### src/rtl/cpu_pkg.sv
// Shared definitions for the multi-cycle CPU controller: opcode map, ALU
// function codes, PC source selects and the sequencer state encoding.
package cpu_pkg;

  // Instruction opcodes (ir_op field)
  localparam logic [3:0] OP_AND  = 4'b0000;
  localparam logic [3:0] OP_OR   = 4'b0001;
  localparam logic [3:0] OP_ADD  = 4'b0010;
  localparam logic [3:0] OP_SUB  = 4'b0011;
  localparam logic [3:0] OP_SLT  = 4'b0100;
  localparam logic [3:0] OP_SUBC = 4'b0101;
  localparam logic [3:0] OP_ADDC = 4'b0110;
  localparam logic [3:0] OP_JMP  = 4'b0111;
  localparam logic [3:0] OP_ANDI = 4'b1000;
  localparam logic [3:0] OP_ORI  = 4'b1001;
  localparam logic [3:0] OP_ADDI = 4'b1010;
  localparam logic [3:0] OP_LW   = 4'b1011;
  localparam logic [3:0] OP_SW   = 4'b1100;
  localparam logic [3:0] OP_BEQ  = 4'b1101;
  localparam logic [3:0] OP_BNE  = 4'b1110;
  localparam logic [3:0] OP_MUL  = 4'b1111;

  // ALU function codes
  localparam logic [3:0] ALUC_AND  = 4'b0000;
  localparam logic [3:0] ALUC_OR   = 4'b0001;
  localparam logic [3:0] ALUC_ADD  = 4'b0010;
  localparam logic [3:0] ALUC_SUB  = 4'b0011;
  localparam logic [3:0] ALUC_ADDC = 4'b0100;
  localparam logic [3:0] ALUC_SUBC = 4'b0101;
  localparam logic [3:0] ALUC_SLT  = 4'b0110;
  localparam logic [3:0] ALUC_MUL  = 4'b1000;
  localparam logic [3:0] ALUC_NONE = 4'b0000;

  // PC source selects
  localparam logic [1:0] PC_SRC_SEQ    = 2'd0;
  localparam logic [1:0] PC_SRC_BRANCH = 2'd1;
  localparam logic [1:0] PC_SRC_JUMP   = 2'd2;

  // Sequencer states
  typedef enum logic [2:0] {
    FETCH  = 3'd0,
    DECODE = 3'd1,
    EXEC   = 3'd2,
    MEM    = 3'd3,
    WB     = 3'd4
  } state_t;

endpackage

### src/rtl/multicycle_ctrl_if.sv
// Datapath-facing signal bundle of the multi-cycle controller. The master
// side is the controller; the slave side is the datapath / memories.
interface multicycle_ctrl_if #(
  parameter int CNT_W = 16
) ();
  logic [3:0]       ir_op;
  logic             zero;
  logic             imem_ready;
  logic             dmem_ready;
  logic             stall;
  logic             imem_req;
  logic             ir_write;
  logic             pc_write;
  logic [1:0]       pc_src;
  logic [3:0]       alu_op;
  logic             alu_src_b;
  logic             dmem_req;
  logic             dmem_we;
  logic             reg_write;
  logic             mem_to_reg;
  logic             reg_dst;
  logic             flag_write;
  logic             busy;
  logic             instr_done;
  logic [CNT_W-1:0] retired;

  modport master (
    input  ir_op, zero, imem_ready, dmem_ready, stall,
    output imem_req, ir_write, pc_write, pc_src, alu_op, alu_src_b,
           dmem_req, dmem_we, reg_write, mem_to_reg, reg_dst, flag_write,
           busy, instr_done, retired
  );

  modport slave (
    output ir_op, zero, imem_ready, dmem_ready, stall,
    input  imem_req, ir_write, pc_write, pc_src, alu_op, alu_src_b,
           dmem_req, dmem_we, reg_write, mem_to_reg, reg_dst, flag_write,
           busy, instr_done, retired
  );
endinterface

### src/rtl/op_decode.sv
// Combinational per-opcode attribute table used by the sequencer.
module op_decode
  import cpu_pkg::*;
(
  input  logic [3:0] ir_op,
  output logic [3:0] alu_op,
  output logic       imm,
  output logic       is_mem,
  output logic       is_branch,
  output logic       writes_rd,
  output logic       writes_flag
);

  // Map opcode to ALU code and instruction-class attributes
  always_comb begin
    alu_op      = ALUC_NONE;
    imm         = 1'b0;
    is_mem      = 1'b0;
    is_branch   = 1'b0;
    writes_rd   = 1'b0;
    writes_flag = 1'b0;
    case (ir_op)
      OP_AND:  begin alu_op = ALUC_AND;  writes_rd = 1'b1; end
      OP_OR:   begin alu_op = ALUC_OR;   writes_rd = 1'b1; end
      OP_ADD:  begin alu_op = ALUC_ADD;  writes_rd = 1'b1; writes_flag = 1'b1; end
      OP_SUB:  begin alu_op = ALUC_SUB;  writes_rd = 1'b1; writes_flag = 1'b1; end
      OP_SLT:  begin alu_op = ALUC_SLT;  writes_rd = 1'b1; end
      OP_SUBC: begin alu_op = ALUC_SUBC; writes_rd = 1'b1; writes_flag = 1'b1; end
      OP_ADDC: begin alu_op = ALUC_ADDC; writes_rd = 1'b1; writes_flag = 1'b1; end
      OP_JMP:  begin alu_op = ALUC_NONE; end
      OP_ANDI: begin alu_op = ALUC_AND;  imm = 1'b1; end
      OP_ORI:  begin alu_op = ALUC_OR;   imm = 1'b1; end
      OP_ADDI: begin alu_op = ALUC_ADD;  imm = 1'b1; writes_flag = 1'b1; end
      OP_LW:   begin alu_op = ALUC_ADD;  imm = 1'b1; is_mem = 1'b1; end
      OP_SW:   begin alu_op = ALUC_ADD;  imm = 1'b1; is_mem = 1'b1; end
      OP_BEQ:  begin alu_op = ALUC_SUB;  is_branch = 1'b1; end
      OP_BNE:  begin alu_op = ALUC_SUB;  is_branch = 1'b1; end
      OP_MUL:  begin alu_op = ALUC_MUL;  writes_rd = 1'b1; writes_flag = 1'b1; end
      default: begin alu_op = ALUC_NONE; end
    endcase
  end

endmodule

### src/rtl/multicycle_ctrl.sv
// Multi-cycle instruction sequencer: FETCH/DECODE/EXEC/MEM/WB with wait-stated
// memories, an iterative MUL held in EXEC, an external freeze and a
// retired-instruction counter.
module multicycle_ctrl
  import cpu_pkg::*;
#(
  parameter int MUL_LAT = 4,
  parameter int CNT_W   = 16
) (
  input logic clk,
  input logic rst,
  multicycle_ctrl_if.master bus
);

  localparam int MC_W = (MUL_LAT > 1) ? $clog2(MUL_LAT) : 1;
  localparam logic [MC_W-1:0] MUL_LOAD = MC_W'(MUL_LAT - 1);

  state_t           state_r, state_nxt;
  logic [MC_W-1:0]  mul_cnt_r, mul_cnt_nxt;
  logic [CNT_W-1:0] retired_r;

  logic [3:0] dec_alu_op;
  logic       dec_imm, dec_is_mem, dec_is_branch, dec_writes_rd, dec_writes_flag;

  logic       imem_req_s, ir_write_s, pc_write_s, dmem_req_s, dmem_we_s;
  logic       reg_write_s, mem_to_reg_s, reg_dst_s, flag_write_s;
  logic       busy_s, instr_done_s, alu_src_b_s;
  logic [1:0] pc_src_s;
  logic [3:0] alu_op_s;

  op_decode u_op_decode (
    .ir_op       (bus.ir_op),
    .alu_op      (dec_alu_op),
    .imm         (dec_imm),
    .is_mem      (dec_is_mem),
    .is_branch   (dec_is_branch),
    .writes_rd   (dec_writes_rd),
    .writes_flag (dec_writes_flag)
  );

  // State register
  always_ff @(posedge clk) begin
    if (rst) state_r <= FETCH;
    else     state_r <= state_nxt;
  end

  // MUL iteration counter
  always_ff @(posedge clk) begin
    if (rst) mul_cnt_r <= {MC_W{1'b0}};
    else     mul_cnt_r <= mul_cnt_nxt;
  end

  // Retired-instruction counter, wraps naturally at 2^CNT_W
  always_ff @(posedge clk) begin
    if (rst)               retired_r <= {CNT_W{1'b0}};
    else if (instr_done_s) retired_r <= retired_r + CNT_W'(1);
    else                   retired_r <= retired_r;
  end

  // Next-state and MUL counter logic; a stall freezes everything
  always_comb begin
    state_nxt   = state_r;
    mul_cnt_nxt = mul_cnt_r;
    if (bus.stall) begin
      state_nxt   = state_r;
      mul_cnt_nxt = mul_cnt_r;
    end else begin
      case (state_r)
        FETCH: begin
          if (bus.imem_ready) state_nxt = DECODE;
          else                state_nxt = FETCH;
        end
        DECODE: begin
          if (bus.ir_op == OP_JMP) begin
            state_nxt = FETCH;
          end else begin
            state_nxt = EXEC;
            if (bus.ir_op == OP_MUL) mul_cnt_nxt = MUL_LOAD;
            else                     mul_cnt_nxt = mul_cnt_r;
          end
        end
        EXEC: begin
          if (dec_is_branch) begin
            state_nxt = FETCH;
          end else if (dec_is_mem) begin
            state_nxt = MEM;
          end else if (bus.ir_op == OP_MUL) begin
            // Counter reaching zero marks the last EXEC cycle of MUL
            if (mul_cnt_r != {MC_W{1'b0}}) begin
              state_nxt   = EXEC;
              mul_cnt_nxt = mul_cnt_r - MC_W'(1);
            end else begin
              state_nxt = WB;
            end
          end else begin
            state_nxt = WB;
          end
        end
        MEM: begin
          if (!bus.dmem_ready)          state_nxt = MEM;
          else if (bus.ir_op == OP_SW)  state_nxt = FETCH;
          else                          state_nxt = WB;
        end
        WB:      state_nxt = FETCH;
        default: state_nxt = FETCH;
      endcase
    end
  end

  // Per-state control outputs; reset blanks all, stall blanks strobes only
  always_comb begin
    imem_req_s   = 1'b0;
    ir_write_s   = 1'b0;
    pc_write_s   = 1'b0;
    pc_src_s     = PC_SRC_SEQ;
    alu_op_s     = ALUC_NONE;
    alu_src_b_s  = 1'b0;
    dmem_req_s   = 1'b0;
    dmem_we_s    = 1'b0;
    reg_write_s  = 1'b0;
    mem_to_reg_s = 1'b0;
    reg_dst_s    = 1'b0;
    flag_write_s = 1'b0;
    busy_s       = 1'b0;
    instr_done_s = 1'b0;
    if (!rst) begin
      busy_s = (state_r != FETCH);
      if (state_r == EXEC || state_r == MEM || state_r == WB) begin
        alu_op_s    = dec_alu_op;
        alu_src_b_s = dec_imm;
      end else begin
        alu_op_s    = ALUC_NONE;
        alu_src_b_s = 1'b0;
      end
      case (state_r)
        FETCH: begin
          imem_req_s = 1'b1;
          if (bus.imem_ready) begin
            ir_write_s = 1'b1;
            pc_write_s = 1'b1;
            pc_src_s   = PC_SRC_SEQ;
          end else begin
            ir_write_s = 1'b0;
          end
        end
        DECODE: begin
          if (bus.ir_op == OP_JMP) begin
            pc_write_s   = 1'b1;
            pc_src_s     = PC_SRC_JUMP;
            instr_done_s = 1'b1;
          end else begin
            pc_write_s = 1'b0;
          end
        end
        EXEC: begin
          if (dec_is_branch) begin
            pc_src_s     = PC_SRC_BRANCH;
            pc_write_s   = (bus.ir_op == OP_BEQ) ? bus.zero : !bus.zero;
            instr_done_s = 1'b1;
          end else begin
            pc_write_s = 1'b0;
          end
        end
        MEM: begin
          dmem_req_s = 1'b1;
          dmem_we_s  = (bus.ir_op == OP_SW);
          if (bus.dmem_ready && bus.ir_op == OP_SW) instr_done_s = 1'b1;
          else                                      instr_done_s = 1'b0;
        end
        WB: begin
          reg_write_s  = 1'b1;
          mem_to_reg_s = (bus.ir_op == OP_LW);
          reg_dst_s    = dec_writes_rd;
          flag_write_s = dec_writes_flag;
          instr_done_s = 1'b1;
        end
        default: begin
          busy_s = 1'b1;
        end
      endcase
      if (bus.stall) begin
        imem_req_s   = 1'b0;
        dmem_req_s   = 1'b0;
        dmem_we_s    = 1'b0;
        ir_write_s   = 1'b0;
        pc_write_s   = 1'b0;
        reg_write_s  = 1'b0;
        flag_write_s = 1'b0;
        instr_done_s = 1'b0;
      end else begin
        instr_done_s = instr_done_s;
      end
    end else begin
      busy_s = 1'b0;
    end
  end

  assign bus.imem_req   = imem_req_s;
  assign bus.ir_write   = ir_write_s;
  assign bus.pc_write   = pc_write_s;
  assign bus.pc_src     = pc_src_s;
  assign bus.alu_op     = alu_op_s;
  assign bus.alu_src_b  = alu_src_b_s;
  assign bus.dmem_req   = dmem_req_s;
  assign bus.dmem_we    = dmem_we_s;
  assign bus.reg_write  = reg_write_s;
  assign bus.mem_to_reg = mem_to_reg_s;
  assign bus.reg_dst    = reg_dst_s;
  assign bus.flag_write = flag_write_s;
  assign bus.busy       = busy_s;
  assign bus.instr_done = instr_done_s;
  assign bus.retired    = rst ? {CNT_W{1'b0}} : retired_r;

endmodule

### src/flat_wrapper.sv
// flat-port wrapper written by rule: the top's interface ports become plain ports
module multicycle_ctrl_flat import cpu_pkg::*;
#(
  parameter int MUL_LAT = 4,
  parameter int CNT_W   = 16
)
  (clk, rst, bus_ir_op, bus_zero, bus_imem_ready, bus_dmem_ready, bus_stall, bus_imem_req, bus_ir_write, bus_pc_write, bus_pc_src, bus_alu_op, bus_alu_src_b, bus_dmem_req, bus_dmem_we, bus_reg_write, bus_mem_to_reg, bus_reg_dst, bus_flag_write, bus_busy, bus_instr_done, bus_retired);
  multicycle_ctrl_if #(.CNT_W(CNT_W)) bus_i ();
  input logic clk;
  input logic rst;
  input wire logic [$bits(bus_i.ir_op)-1:0] bus_ir_op;
  input wire logic [$bits(bus_i.zero)-1:0] bus_zero;
  input wire logic [$bits(bus_i.imem_ready)-1:0] bus_imem_ready;
  input wire logic [$bits(bus_i.dmem_ready)-1:0] bus_dmem_ready;
  input wire logic [$bits(bus_i.stall)-1:0] bus_stall;
  output wire logic [$bits(bus_i.imem_req)-1:0] bus_imem_req;
  output wire logic [$bits(bus_i.ir_write)-1:0] bus_ir_write;
  output wire logic [$bits(bus_i.pc_write)-1:0] bus_pc_write;
  output wire logic [$bits(bus_i.pc_src)-1:0] bus_pc_src;
  output wire logic [$bits(bus_i.alu_op)-1:0] bus_alu_op;
  output wire logic [$bits(bus_i.alu_src_b)-1:0] bus_alu_src_b;
  output wire logic [$bits(bus_i.dmem_req)-1:0] bus_dmem_req;
  output wire logic [$bits(bus_i.dmem_we)-1:0] bus_dmem_we;
  output wire logic [$bits(bus_i.reg_write)-1:0] bus_reg_write;
  output wire logic [$bits(bus_i.mem_to_reg)-1:0] bus_mem_to_reg;
  output wire logic [$bits(bus_i.reg_dst)-1:0] bus_reg_dst;
  output wire logic [$bits(bus_i.flag_write)-1:0] bus_flag_write;
  output wire logic [$bits(bus_i.busy)-1:0] bus_busy;
  output wire logic [$bits(bus_i.instr_done)-1:0] bus_instr_done;
  output wire logic [$bits(bus_i.retired)-1:0] bus_retired;
  assign bus_i.ir_op = bus_ir_op;
  assign bus_i.zero = bus_zero;
  assign bus_i.imem_ready = bus_imem_ready;
  assign bus_i.dmem_ready = bus_dmem_ready;
  assign bus_i.stall = bus_stall;
  assign bus_imem_req = bus_i.imem_req;
  assign bus_ir_write = bus_i.ir_write;
  assign bus_pc_write = bus_i.pc_write;
  assign bus_pc_src = bus_i.pc_src;
  assign bus_alu_op = bus_i.alu_op;
  assign bus_alu_src_b = bus_i.alu_src_b;
  assign bus_dmem_req = bus_i.dmem_req;
  assign bus_dmem_we = bus_i.dmem_we;
  assign bus_reg_write = bus_i.reg_write;
  assign bus_mem_to_reg = bus_i.mem_to_reg;
  assign bus_reg_dst = bus_i.reg_dst;
  assign bus_flag_write = bus_i.flag_write;
  assign bus_busy = bus_i.busy;
  assign bus_instr_done = bus_i.instr_done;
  assign bus_retired = bus_i.retired;
  multicycle_ctrl #(.MUL_LAT(MUL_LAT), .CNT_W(CNT_W)) u_core (.clk(clk), .rst(rst), .bus(bus_i));
endmodule
### config.mk
export PLATFORM = asap7
export DESIGN_NAME = multicycle_ctrl_flat
export DESIGN_NICKNAME = d
export VERILOG_FILES = /design/src/rtl/cpu_pkg.sv /design/src/rtl/multicycle_ctrl_if.sv /design/src/rtl/op_decode.sv /design/src/rtl/multicycle_ctrl.sv /design/src/flat_wrapper.sv
export SDC_FILE = /design/constraint.sdc
export NUM_CORES = 1
export LEC_CHECK = 0
export ABC_CLOCK_PERIOD_IN_PS = 710
export BUFFER_PORTS_ARGS = -buffer_cell BUFx2_ASAP7_75t_R
export CORE_MARGIN = 1
export CORE_UTILIZATION = 35
export CORNER = WC
export DETAILED_ROUTE_END_ITERATION = 6
export PLACE_DENSITY = 0.56
export SYNTH_ARGS = -nofsm -noshare
export SYNTH_HDL_FRONTEND = slang
export SYNTH_SLANG_ARGS = --single-unit
### constraint.sdc
# times in ps, capacitances in fF
create_clock -name clk -period 710 [get_ports clk]
set_clock_uncertainty 10 [all_clocks]
set_input_delay 142 -clock clk [delete_from_list [all_inputs] [get_ports clk]]
set_output_delay 142 -clock clk [all_outputs]
set_load 2 [all_outputs]
==> results of run 1 <==
[synthesized netlist by cell type]
| library cell | number |
|---|---|
| INVx1 | 18 |
| OA21x2 | 2 |
| OR4x1 | 5 |
| AND3x1 | 21 |
| OR5x1 | 3 |
| BUFx4f | 1 |
| OR2x4 | 2 |
| AO21x1 | 12 |
| OAI21x1 | 13 |
| AND5x1 | 1 |
| OR4x2 | 3 |
| OR5x2 | 2 |
| DFFHQNx1 | 21 |
| OA211x2 | 7 |
| OR2x2 | 5 |
| MAJx2 | 1 |
| OR3x1 | 19 |
| AO221x1 | 2 |
| BUFx6f | 1 |
| AOI221x1 | 1 |
| BUFx2 | 19 |
| AOI21x1 | 2 |
| XNOR2x2 | 2 |
| NAND2x2 | 1 |
| NAND3x1 | 1 |
| BUFx3 | 1 |
| NAND2x1 | 8 |
| XOR2x2 | 3 |
| AND4x1 | 5 |
| OAI22x1 | 1 |
| AO32x1 | 2 |
| AND2x2 | 15 |
| NOR2x1 | 24 |
[worst paths after layout]
kind         slack, ps              endpoint                 start  cells after the start
max reg2reg         99  u_core.retired_r[15]   u_core.retired_r[0]                      6
min reg2reg         89  u_core.retired_r[12]  u_core.retired_r[12]                      1
min                 89  u_core.retired_r[12]  u_core.retired_r[12]                      1
max                 45        bus_instr_done     u_core.state_r[2]                      6
[routing by layer]
| metal | up-vias | part of all wire | wire length [microns] |
|---|---|---|---|
| M7 | - | 0 | 0 |
| M6 | 0 | 0 | 0 |
| M5 | 0 | 0.044 | 22 |
| M4 | 34 | 0.085 | 42 |
| M3 | 113 | 0.45 | 222 |
| M2 | 1011 | 0.42 | 206 |
| M1 | 833 | - | - |
[worst max-delay path, delay by kind of cell, from the launching register on]
family	cells	cell delay, ps
buf+inv	3	100
compound gates	1	45
flops	1	135
simple gates	2	160
[metrics by stage]
stage | setup WS (ps) | std cells
2_1_floorplan | 132 | 224
3_3_place_gp | 118 | 308
3_5_place_dp | 111 | 308
4_1_cts | 44.7 | 312
5_1_grt | 22.0 | 312
6_report | 45.2 | 312
[cell families (layout without fill, tap and decap cells)]
family,after synthesis,after routing,synth area share
and+or+nand+nor,115,115,0.428
buffers and inverters,40,68,0.101
DFF,21,21,0.245
xor gates and xnor gates,5,5,0.0321
AOI/OAI and AO/OA,42,42,0.188
adders and majority gates,1,1,0.00526
[registers in the layout (all words and copies together) (netlist names)]
register / count
u_core.retired_r: 16
u_core.state_r: 3
u_core.mul_cnt_r: 2
[where the power goes]
group	internal, uW	switching, uW
clock	4.47	8.20
sequential	27.7	0.785
combinational	5.40	7.25
[placed cells by master (no fill, tap or decap), types with 5 or more instances in the layout]
cell type and n:
OAI21x1 13, NOR2x1 24, AND2x2 15, OR3x1 19
OR2x2 5, OA211x2 7, NAND2x1 8, AND3x1 21
OR4x1 5, BUFx2 50, AND4x1 5, AO21x1 12
INVx1 18, DFFHQNx1 21
[cell type report]
| type | instances | area share |
|---|---|---|
| sequential | 21 | 0.214 |
| clock buffer | 4 | 0.0102 |
| inverter | 18 | 0.0275 |
| timing repair buffer | 46 | 0.117 |
| tap | 60 | 0.0611 |
| multi-input combinational | 163 | 0.570 |
==> Implementation_results.wiki, run 1 <==
{| class="wikitable"
! Metric !! Value
|-
| Result of the run || completed
|-
| Final Util || 0.422
|-
| Remaining number of nets flagged by the antenna check after routing || 0
|-
| Final-layout fill cell count || between 300 and 400
|-
| Later-pin clock latency in the skew report || 71 ps
|-
| Total of flip-flops plus latches after synthesis || 21
|-
| Post-synthesis instance area || 25.0 sq um
|-
| Count of endpoints failing setup in the final report || 0
|-
| Min Clock Period, post-route || 665 ps
|-
| Final Hold Slack || between 80 and 90 ps
|-
| Synth area leader || DFFHQNx1
|-
| Worst-Margin Slew || 130 ps
|-
| CP Capture Type || output pin
|-
| Wire length of the first global-routing pass || a little over 800 microns
|-
| Clock transition time at the flip-flop clock pins of the worst setup and hold paths || ~56 ps
|-
| Dpl hpwl || about 380 microns
|-
| Combined global-route utilization of all metal layers || 0.0551
|-
| Overall die area || 109 sq um
|-
| Reported leakage power || approximately 0.37 uW
|-
| Post-Synthesis Cells || about 220
|-
| Hold-fix buffers at CTS || 0
|-
| CTS tree || built
|-
| Crit Path Category || flip-flop to output pin
|-
| Layout area overhead || 14.7%
|-
| Number of rows in the core area || 30
|-
| Power, Total || 54.2 uW
|-
| Crit path top cell by count || INVx1
|-
| Synth top area share || 0.245
|-
| Width of the die || 10.4 microns
|-
| Max Fanout on Critical Path || 9
|-
| Largest vdd supply drop || around 0.64 mV
|-
| Ports || between 40 and 50
|-
| Avg Vias per Cell || around 6.4
|-
| Total DRC errors in the routed layout || 0
|-
| Antenna Cells || 0
|-
| Max-Cap Viols || 0
|-
| Series of cell instances along the critical path || INVx1 > OR4x1 > OR5x1 > AO21x1 > INVx1 > BUFx2
|-
| Final hold vios || 0
|-
| Pwr/cell area || ~1900 nW/um^2
|-
| Startpoint class of the critical path || flip-flop
|-
| Leading post-synthesis cells by cell area || DFFHQNx1, NOR2x1, AND3x1
|-
| Gr ovfl total || 0
|-
| Maximum clock frequency || about 1500 MHz
|-
| Root cell of the clock tree || BUFx2
|-
| Reg area || 6.12 sq um
|-
| M4 track demand over resource in global routing || 0.0195
|-
| Number of DRC violations after detailed-routing iteration 0 || 67
|-
| Post-CTS Setup Inserts || 0
|-
| Layout Cell Area excl Fill || roughly 29 sq um
|-
| Busiest metal layer after global routing || M2
|-
| Unrepaired setup endpoints after global routing || false
|-
| Endpoint required time on the critical path || around 560 ps
|-
| Critical path data arrival time || a little over 500 ps
|-
| Syn_area_per_cell || 0.111 sq um
|-
| Max Buffers Root-to-Sink || 2
|-
| Total wirelength of the detailed-routed design || 495 microns
|-
| M3 Resource Use GR || 0.0989
|-
| Cell at the slowest stage of the critical path || DFFHQNx1
|-
| Multi-input gate area || 16.3 sq um
|-
| Sequential-to-total area share from yosys stat || 0.245
|-
| Synthesis Warnings || 1
|-
| Max-slew violation count || 0
|-
| H-tree depth || 1
|-
| CTS Buf Count || 3
|-
| Area of the placeable core || between 60 and 70 sq um
|-
| Sink Count || 21
|-
| Post-CTS sizing || 0
|-
| Distinct cells, synth || 33
|-
| Synth Net Count || around 230
|-
| Maximum number of pins on one net before global-route repair || 17
|-
| M2 track demand over resource in global routing || 0.134
|-
| Vert. Die Dim || 10.4 microns
|-
| Cell area after placement || between 20 and 30 sq um
|-
| Part of the cycle the worst path needs || 0.936
|-
| Hold Path Class || flip-flop to flip-flop
|-
| Nets || approximately 260
|-
| Final RePlAce weighted congestion || around 0.56
|-
| Worst relative slew slack || 0.595
|-
| PortBufs || 43
|-
| Via count of the routed design || 1991
|-
| Initial standard-cell utilization of the core || 0.368
|-
| WL/cell || 1.59 microns
|-
| Delay of the slowest critical-path stage || 135 ps
|-
| Proportion of layout cells with a drive suffix above 1 || 0.369
|-
| Vias in the first global route || ~1800
|-
| Total Neg Setup Slack || 0 ps
|-
| Count of TritonRoute iterations in the first routing pass || 4
|}
Note: power is estimated with default switching activity, not from simulation.
==> run 2, diff against run 1 <==
--- a/config.mk
+++ b/config.mk
@@ -5,7 +5,7 @@
 export SDC_FILE = /design/constraint.sdc
 export NUM_CORES = 1
 export LEC_CHECK = 0
-export ABC_CLOCK_PERIOD_IN_PS = 710
+export ABC_CLOCK_PERIOD_IN_PS = 670
 export BUFFER_PORTS_ARGS = -buffer_cell BUFx2_ASAP7_75t_R
 export CORE_MARGIN = 1
 export CORE_UTILIZATION = 35
==> constraint.sdc (replaced) <==
# times in ps, capacitances in fF
create_clock -name clk -period 670 [get_ports clk]
set_clock_uncertainty 10 [all_clocks]
set_input_delay 134 -clock clk [delete_from_list [all_inputs] [get_ports clk]]
set_output_delay 134 -clock clk [all_outputs]
set_load 2 [all_outputs]
==> Implementation_results.wiki, run 2 (synthesis results as in run 1) <==
{| class="wikitable"
! Metric !! Value
|-
| Startpoint class of the critical path || flip-flop (unchanged)
|-
| Worst relative slew slack || 0.594 (was 0.595)
|-
| Final RePlAce weighted congestion || 0.549 (was 0.555)
|-
| Net Switching || 17.7 uW (was 16.2 uW)
|-
| Pwr/cell area || 2130 nW/um^2 (was 1890 nW/um^2)
|-
| Unrepaired setup endpoints after global routing || false (unchanged)
|-
| Antenna Cells || 0 (unchanged)
|-
| Max-Cap Viols || 0 (unchanged)
|-
| Overall die area || 109 sq um (unchanged)
|-
| Via count of the routed design || 2046 (was 1991)
|-
| Largest register FFs || 16 (unchanged)
|-
| Count of TritonRoute iterations in the first routing pass || 3 (was 4)
|-
| Max Fanout on Critical Path || 8 (was 9)
|-
| Combined global-route utilization of all metal layers || 0.0576 (was 0.0551)
|-
| Ports || 44 (unchanged)
|-
| Maximum clock frequency || ~1600 MHz
|-
| Multi-input gate area || 16.3 sq um (unchanged)
|-
| Number of DRC violations after detailed-routing iteration 0 || 55 (was 67)
|-
| Max-slew violation count || 0 (unchanged)
|-
| Switching part of the total || 0.286 (was 0.299)
|-
| Width of the die || 10.4 microns (unchanged)
|-
| Vias in the first global route || 1896 (was 1834)
|-
| Wire length of the first global-routing pass || 847 microns (was 809 microns)
|-
| Reported leakage power || 0.381 uW (was 0.373 uW)
|-
| Dpl hpwl || 398 microns (was 382 microns)
|-
| Maximum number of pins on one net before global-route repair || 19 (was 17)
|-
| Number of rows in the core area || 30 (unchanged)
|-
| Proportion of layout cells with a drive suffix above 1 || 0.376 (was 0.369)
|-
| Hold Path Class || flip-flop to flip-flop (unchanged)
|-
| Reg area || 6.12 sq um (unchanged)
|-
| Crit Path Category || flip-flop to output pin (unchanged)
|-
| PortBufs || 43 (unchanged)
|-
| Largest vdd supply drop || 0.711 mV (was 0.641 mV)
|-
| CP Capture Type || output pin (unchanged)
|-
| Layout area overhead || 16.1% (was 14.7%)
|-
| Share of power burned in the clock network || 0.286 (was 0.234)
|-
| Max Buffers Root-to-Sink || 2 (unchanged)
|-
| Vert. Die Dim || 10.4 microns (unchanged)
|-
| Most common library cell in the layout ignoring fill and taps || BUFx2 (unchanged)
|-
| Internal Dissipation || 43.8 uW (was 37.6 uW)
|-
| Critical path data arrival time || 474 ps (was 513 ps)
|-
| Total Neg Setup Slack || 0 ps (unchanged)
|-
| Root cell of the clock tree || BUFx2 (unchanged)
|-
| Nets || 266 (was 263)
|-
| Avg Vias per Cell || 6.50 (was 6.38)
|-
| Sequential power share || 0.485 (was 0.527)
|-
| Final-layout fill cell count || 389 (was 369)
|-
| CTS tree || built (unchanged)
|-
| CTS Buf Count || 3 (unchanged)
|-
| Remaining number of nets flagged by the antenna check after routing || 0 (unchanged)
|-
| Count of endpoints failing setup in the final report || 0 (unchanged)
|-
| Area of the placeable core || 67.8 sq um (unchanged)
|-
| Final hold vios || 0 (unchanged)
|-
| Sink Count || 21 (unchanged)
|-
| Most flops, register || u_core.retired_r (unchanged)
|-
| Initial standard-cell utilization of the core || 0.368 (unchanged)
|-
| Most frequent cells in the layout || BUFx2, NOR2x1, AND3x1, DFFHQNx1, OR3x1 (unchanged)
|-
| Gr ovfl total || 0 (unchanged)
|-
| Registers with the highest flip-flop counts || u_core.retired_r (16), u_core.state_r (3), u_core.mul_cnt_r (2) (unchanged)
|-
| Part of the cycle the worst path needs || 0.923
|-
| Min Clock Period, post-route || roughly 620 ps
|-
| Post-CTS Setup Inserts || 0 (unchanged)
|-
| H-tree depth || 1 (unchanged)
|-
| Hold-fix buffers at CTS || 0 (unchanged)
|-
| Endpoint required time on the critical path || 526 ps (was 558 ps)
|-
| Later-pin clock latency in the skew report || 73 ps (was 71 ps)
|-
| Power, Total || 61.8 uW (was 54.2 uW)
|-
| Clock transition time at the flip-flop clock pins of the worst setup and hold paths || 60 ps (was 56 ps)
|-
| Total wirelength of the detailed-routed design || 510 microns (was 495 microns)
|-
| Result of the run || completed (unchanged)
|-
| Total DRC errors in the routed layout || 0 (unchanged)
|-
| Worst-Margin Slew || 130 ps (about the same)
|-
| Part of the total power dissipated in combinational logic || 0.229 (was 0.239)
|-
| Post-CTS sizing || 0 (unchanged)
|-
| WL/cell || 1.62 microns (was 1.59 microns)
|}
-- run 2: cell count changes in the layout (fill, tap and decap cells not counted), sizes merged --
cell	delta
BUF	+3
-- run 2: power groups by stage --
stage | registers, uW | clock network (uW) | logic (uW)
CTS | 30.0 | 18.1 | 14.2
floorplan | 30.8 | 0 | 12.8
global placement | 31.3 | 0 | 14.2
finish | 30.0 | 17.7 | 14.1
global route | 30.1 | 18.8 | 14.9
detailed placement | 31.3 | 0 | 14.2
-- run 2: final cells by class --
type	count	area share
clock buffers	4	0.0146
flip-flops and latches	21	0.211
repair buffers	49	0.123
well taps	60	0.0604
inverters	18	0.0272
multi-input cells	163	0.563
-- run 2: path summary, 6_finish.rpt --
| path | slack (ps) | endpoint | startpoint | cells past startpoint |
|---|---|---|---|---|
| max | 52 | bus_instr_done | u_core.state_r[1] | 5 |
| min | 89 | u_core.retired_r[12] | u_core.retired_r[12] | 1 |
| max reg2reg | 68 | u_core.retired_r[15] | u_core.retired_r[2] | 6 |
| min reg2reg | 89 | u_core.retired_r[12] | u_core.retired_r[12] | 1 |
-- run 2: worst max-delay path, cell delays in order, from the launching register on --
cell,delay [ps]
DFFHQNx1,129
OR4x1,79
OR5x1,92
AO21x1,45
INVx1,20
BUFx2,35
-- run 2: metal layers --
metal,GRT usage,wire (microns),vias to the layer above,share of wire
M7,0,0,-,0
M4,0.0187,28,33,0.055
M3,0.102,227,80,0.45
M5,0.0191,25,0,0.049
M6,0,0,0,0
M2,0.142,228,1094,0.45
M1,-,-,839,-
-- run 2: through the flow --
stage / util / cells / hold WS (ps) / setup WS [ps] / instance area (sq um)
after floorplan: - / 224 / 80.7 / 93.9 / 25.0
after global placement: 0.421 / 311 / 90.3 / 84.2 / 28.5
after detailed placement: 0.421 / 311 / 88.7 / 79.1 / 28.5
after CTS: 0.427 / 315 / 87.9 / 52.0 / 29.0
after global routing: 0.427 / 315 / 93.3 / 33.9 / 29.0
final: 0.427 / 315 / 89.1 / 51.9 / 29.0
==> run 3, diff against run 2 <==
--- a/config.mk
+++ b/config.mk
@@ -14,4 +14,6 @@
 export PLACE_DENSITY = 0.56
 export SYNTH_ARGS = -nofsm -noshare
 export SYNTH_HDL_FRONTEND = slang
+export SYNTH_HIERARCHICAL = 1
+export SYNTH_MINIMUM_KEEP_SIZE = 0
 export SYNTH_SLANG_ARGS = --single-unit
==> constraint.sdc (replaced) <==
# times in ps, capacitances in fF
create_clock -name clk -period 670 [get_ports clk]
set_clock_uncertainty 10 [all_clocks]
set_input_delay 100.5 -clock clk [delete_from_list [all_inputs] [get_ports clk]]
set_output_delay 100.5 -clock clk [all_outputs]
set_load 2 [all_outputs]
==> Implementation_results.wiki, run 3 <==
{| class="wikitable"
! Metric !! Value
|-
| Max-Cap Viols || 0 (unchanged)
|-
| Area fraction in compound gates after synthesis || 0.207 (was 0.188)
|-
| Cell area after placement || 28.5 sq um (unchanged)
|-
| Crit Path Category || flip-flop to flip-flop (was flip-flop to output pin)
|-
| Synth Net Count || 228 (was 234)
|-
| Simple-Gate Fraction of Synth Area || 0.392 (was 0.428)
|-
| Registers with the highest flip-flop counts || u_core/retired_r (16), u_core/state_r (3), u_core/mul_cnt_r (2) (was u_core.retired_r (16), u_core.state_r (3), u_core.mul_cnt_r (2))
|-
| Startpoint of the lowest-slack register-to-register path || u_core/retired_r[0] (was u_core.retired_r[2])
|-
| Multi-input gate area || 16.1 sq um (was 16.3 sq um)
|-
| Total Neg Setup Slack || 0 ps (unchanged)
|-
| Sink Count || 21 (unchanged)
|-
| Reported leakage power || 0.388 uW (was 0.381 uW)
|-
| Number of buffers and inverters on the critical path || 0 (was 2)
|-
| Hold Path Class || input port to flip-flop (was flip-flop to flip-flop)
|-
| Most frequent cells in the layout || BUFx2, NOR2x1, AND3x1, INVx1, DFFHQNx1 (was BUFx2, NOR2x1, AND3x1, DFFHQNx1, OR3x1)
|-
| Width of the die || 10.4 microns (about the same)
|-
| Max Fanout on Critical Path || 7 (was 8)
|-
| Total wirelength of the detailed-routed design || 498 microns (was 510 microns)
|-
| Worst relative slew slack || 0.422 (was 0.594)
|-
| Maximum clock frequency || 1730 MHz (was 1620 MHz)
|-
| Layout area overhead || 16.4% (was 16.1%)
|-
| Combinational family with the most area after synthesis || simple AND/OR/NAND/NOR gates (unchanged)
|-
| Syn_area_per_cell || 0.114 sq um (was 0.111 sq um)
|-
| Crit path top cell by count || OR5x2
|-
| Remaining number of nets flagged by the antenna check after routing || 0 (unchanged)
|-
| CTS tree || built (unchanged)
|-
| Series of cell instances along the critical path || OR4x2 > OR5x2 > OR5x2 > AO211x2 > XOR2x2 > AND2x2 (was OR4x1 > OR5x1 > AO21x1 > INVx1 > BUFx2)
|-
| Count of TritonRoute iterations in the first routing pass || 2 (was 3)
|-
| Largest delay share family, worst path || simple AND/OR/NAND/NOR gates (unchanged)
|-
| Endpoint required time on the critical path || 710 ps (was 526 ps)
|-
| Root cell of the clock tree || BUFx2 (unchanged)
|-
| Count of endpoints failing setup in the final report || 0 (unchanged)
|-
| Delay of the slowest critical-path stage || 119 ps (was 129 ps)
|-
| Synth area leader || DFFHQNx1 (unchanged)
|-
| Vias in the first global route || 1797 (was 1896)
|-
| Total DRC errors in the routed layout || 0 (unchanged)
|-
| Setup crit start || u_core/retired_r[0] (was u_core.state_r[1])
|-
| Proportion of layout cells with a drive suffix above 1 || 0.414 (was 0.376)
|-
| Post-synthesis instance area || 24.8 sq um (was 25.0 sq um)
|-
| Reg area || 6.12 sq um (unchanged)
|-
| Clock transition time at the flip-flop clock pins of the worst setup and hold paths || 56 ps (was 60 ps)
|-
| Final RePlAce weighted congestion || 0.547 (was 0.549)
|-
| Sequential-to-total area share from yosys stat || 0.247 (was 0.245)
|-
| Number of rows in the core area || 30 (unchanged)
|-
| Synth top cells by count || NOR2x1, AND3x1, DFFHQNx1, INVx1, OR3x1 (was NOR2x1, AND3x1, DFFHQNx1)
|-
| Number of cells in the finished layout apart from fillers || 316 (was 315)
|-
| Maximum number of pins on one net before global-route repair || 23 (was 19)
|-
| Avg Vias per Cell || 6.13 (was 6.50)
|-
| PortBufs || 43 (unchanged)
|-
| Leading post-synthesis cells by cell area || DFFHQNx1, NOR2x1, AND3x1 (unchanged)
|-
| Power, Total || 57.8 uW (was 61.8 uW)
|-
| Post-Synthesis Cells || 218 (was 224)
|-
| Final Hold Slack || 72.6 ps (was 89.1 ps)
|-
| Largest register FFs || 16 (unchanged)
|-
| Antenna Cells || 0 (unchanged)
|-
| Synthesis Warnings || 34 (was 1)
|-
| Result of the run || completed (unchanged)
|-
| Final hold vios || 0 (unchanged)
|-
| Most flops, register || u_core/retired_r (was u_core.retired_r)
|-
| Final-layout fill cell count || 376 (was 389)
|-
| Gr ovfl total || 0 (unchanged)
|-
| Overall die area || 108 sq um (was 109 sq um)
|-
| Vert. Die Dim || 10.4 microns (about the same)
|-
| Post-CTS sizing || 0 (unchanged)
|-
| Part of the cycle the worst path needs || 0.865 (was 0.923)
|-
| Max-slew violation count || 0 (unchanged)
|-
| Ports || 44 (unchanged)
|-
| CTS Buf Count || 3 (unchanged)
|-
| Area of the placeable core || 67.8 sq um (unchanged)
|-
| Min Clock Period, post-route || 579 ps (was 618 ps)
|-
| Hold-fix buffers at CTS || 0 (unchanged)
|-
| Via count of the routed design || 1937 (was 2046)
|-
| Dpl hpwl || 386 microns (was 398 microns)
|-
| Most used flip-flop cell after synthesis || DFFHQNx1 (unchanged)
|-
| H-tree depth || 1 (unchanged)
|-
| Cell count after placement || 312 (was 311)
|-
| Layout Cell Area excl Fill || 28.8 sq um (was 29.0 sq um)
|-
| Max Buffers Root-to-Sink || 2 (unchanged)
|-
| Cell at the slowest stage of the critical path || DFFHQNx1 (unchanged)
|-
| WL/cell || 1.58 microns (was 1.62 microns)
|-
| Later-pin clock latency in the skew report || 69 ps (was 73 ps)
|-
| Critical path data arrival time || 620 ps (was 474 ps)
|-
| Post-CTS Setup Inserts || 0 (unchanged)
|-
| Most common library cell in the layout ignoring fill and taps || BUFx2 (unchanged)
|-
| Initial standard-cell utilization of the core || 0.366 (was 0.368)
|-
| Most common cell in the synthesized netlist || NOR2x1 (unchanged)
|-
| Number of DRC violations after detailed-routing iteration 0 || 14 (was 55)
|-
| Adder-cell share of the synthesized area || 0.00529 (was 0.00526)
|-
| Fraction of registers with async set or reset after synthesis || 0 (unchanged)
|-
| CP Capture Type || flip-flop (was output pin)
|-
| Wire length of the first global-routing pass || 825 microns (was 847 microns)
|-
| Parity-gate share of the synthesized area counting xor and xnor cells || 0.0465 (was 0.0321)
|-
| Synth top area share || 0.247 (was 0.245)
|-
| Worst-Margin Slew || 185 ps (was 130 ps)
|-
| Total of flip-flops plus latches after synthesis || 21 (unchanged)
|-
| Pwr/cell area || 2000 nW/um^2 (was 2130 nW/um^2)
|-
| Critical hold path startpoint || rst (was u_core.retired_r[12])
|-
| Distinct cells, synth || 39 (was 33)
|-
| Startpoint class of the critical path || flip-flop (unchanged)
|-
| Nets || 267 (was 266)
|-
| Largest vdd supply drop || 0.403 mV (was 0.711 mV)
|-
| Unrepaired setup endpoints after global routing || false (unchanged)
|-
| Combined global-route utilization of all metal layers || 0.0568 (was 0.0576)
|}
## run 3: cell count changes after synthesis, sizes merged, moves of 3 or more
| cell | before | now |
|---|---|---|
| BUF | 22 | 14 |
| OAI21 | 13 | 10 |
| OA211 | 7 | 4 |
| OA21 | 2 | 9 |
| NAND2 | 9 | 5 |
| INV | 18 | 23 |
## run 3: worst paths after layout
path,end,slack (ps),cells past startpoint
setup / recovery,u_core/retired_r[14],91,6
hold / removal,u_core/state_r[2],73,4
setup reg to reg,u_core/retired_r[14],91,6
hold reg to reg,u_core/retired_r[15],93,1
## run 3: cells by family (layout without fill, tap and decap cells)
| family | Yosys count | count (layout) |
|---|---|---|
| AND/OR/NAND/NOR | 106 | 106 |
| AO/OA/AOI/OAI | 46 | 46 |
| buffers and inverters | 37 | 75 |
| flip-flops | 21 | 21 |
| XOR/XNOR | 7 | 7 |
| adder cells (fa/ha/maj) | 1 | 1 |
## run 3: metal layers
metal	wire length (microns)	GRT usage	share of wire	vias up
M7	0	0	0	-
M6	0	0	0	0
M5	15	0.0169	0.030	0
M4	46	0.0262	0.092	13
M3	225	0.106	0.45	80
M2	211	0.129	0.42	1019
M1	-	-	-	825
## run 3: power breakdown
| part | leakage, uW | switching [uW] | internal (uW) | total [uW] |
|---|---|---|---|---|
| Combinational | 0.331 | 7.75 | 5.96 | 14.0 |
| Clock | 0.00377 | 8.79 | 4.74 | 13.5 |
| Sequential | 0.0534 | 0.715 | 29.5 | 30.2 |
## run 3: worst reg2reg max path: cells and delay by family, from the launching register on
family / cells / stage delay (ps)
and+or+nand+nor: 4 / 327
AOI/OAI and AO/OA: 1 / 52
xor gates and xnor gates: 1 / 52
DFF: 1 / 119
## run 3: stage by stage
step                 util  setup WS, ps
detailed placement  0.421          86.9
global route        0.425          81.8
global placement    0.421          93.3
floorplan               -           116
CTS                 0.425          94.6
finish              0.425          90.7
## run 3: cell type report
cell class                      count  share of cell area
Multi-Input combinational cell    160               0.560
Sequential cell                    21               0.212
Timing Repair Buffer               48               0.121
Tap cell                           60              0.0607
Inverter                           23              0.0359
Clock buffer                        4              0.0101
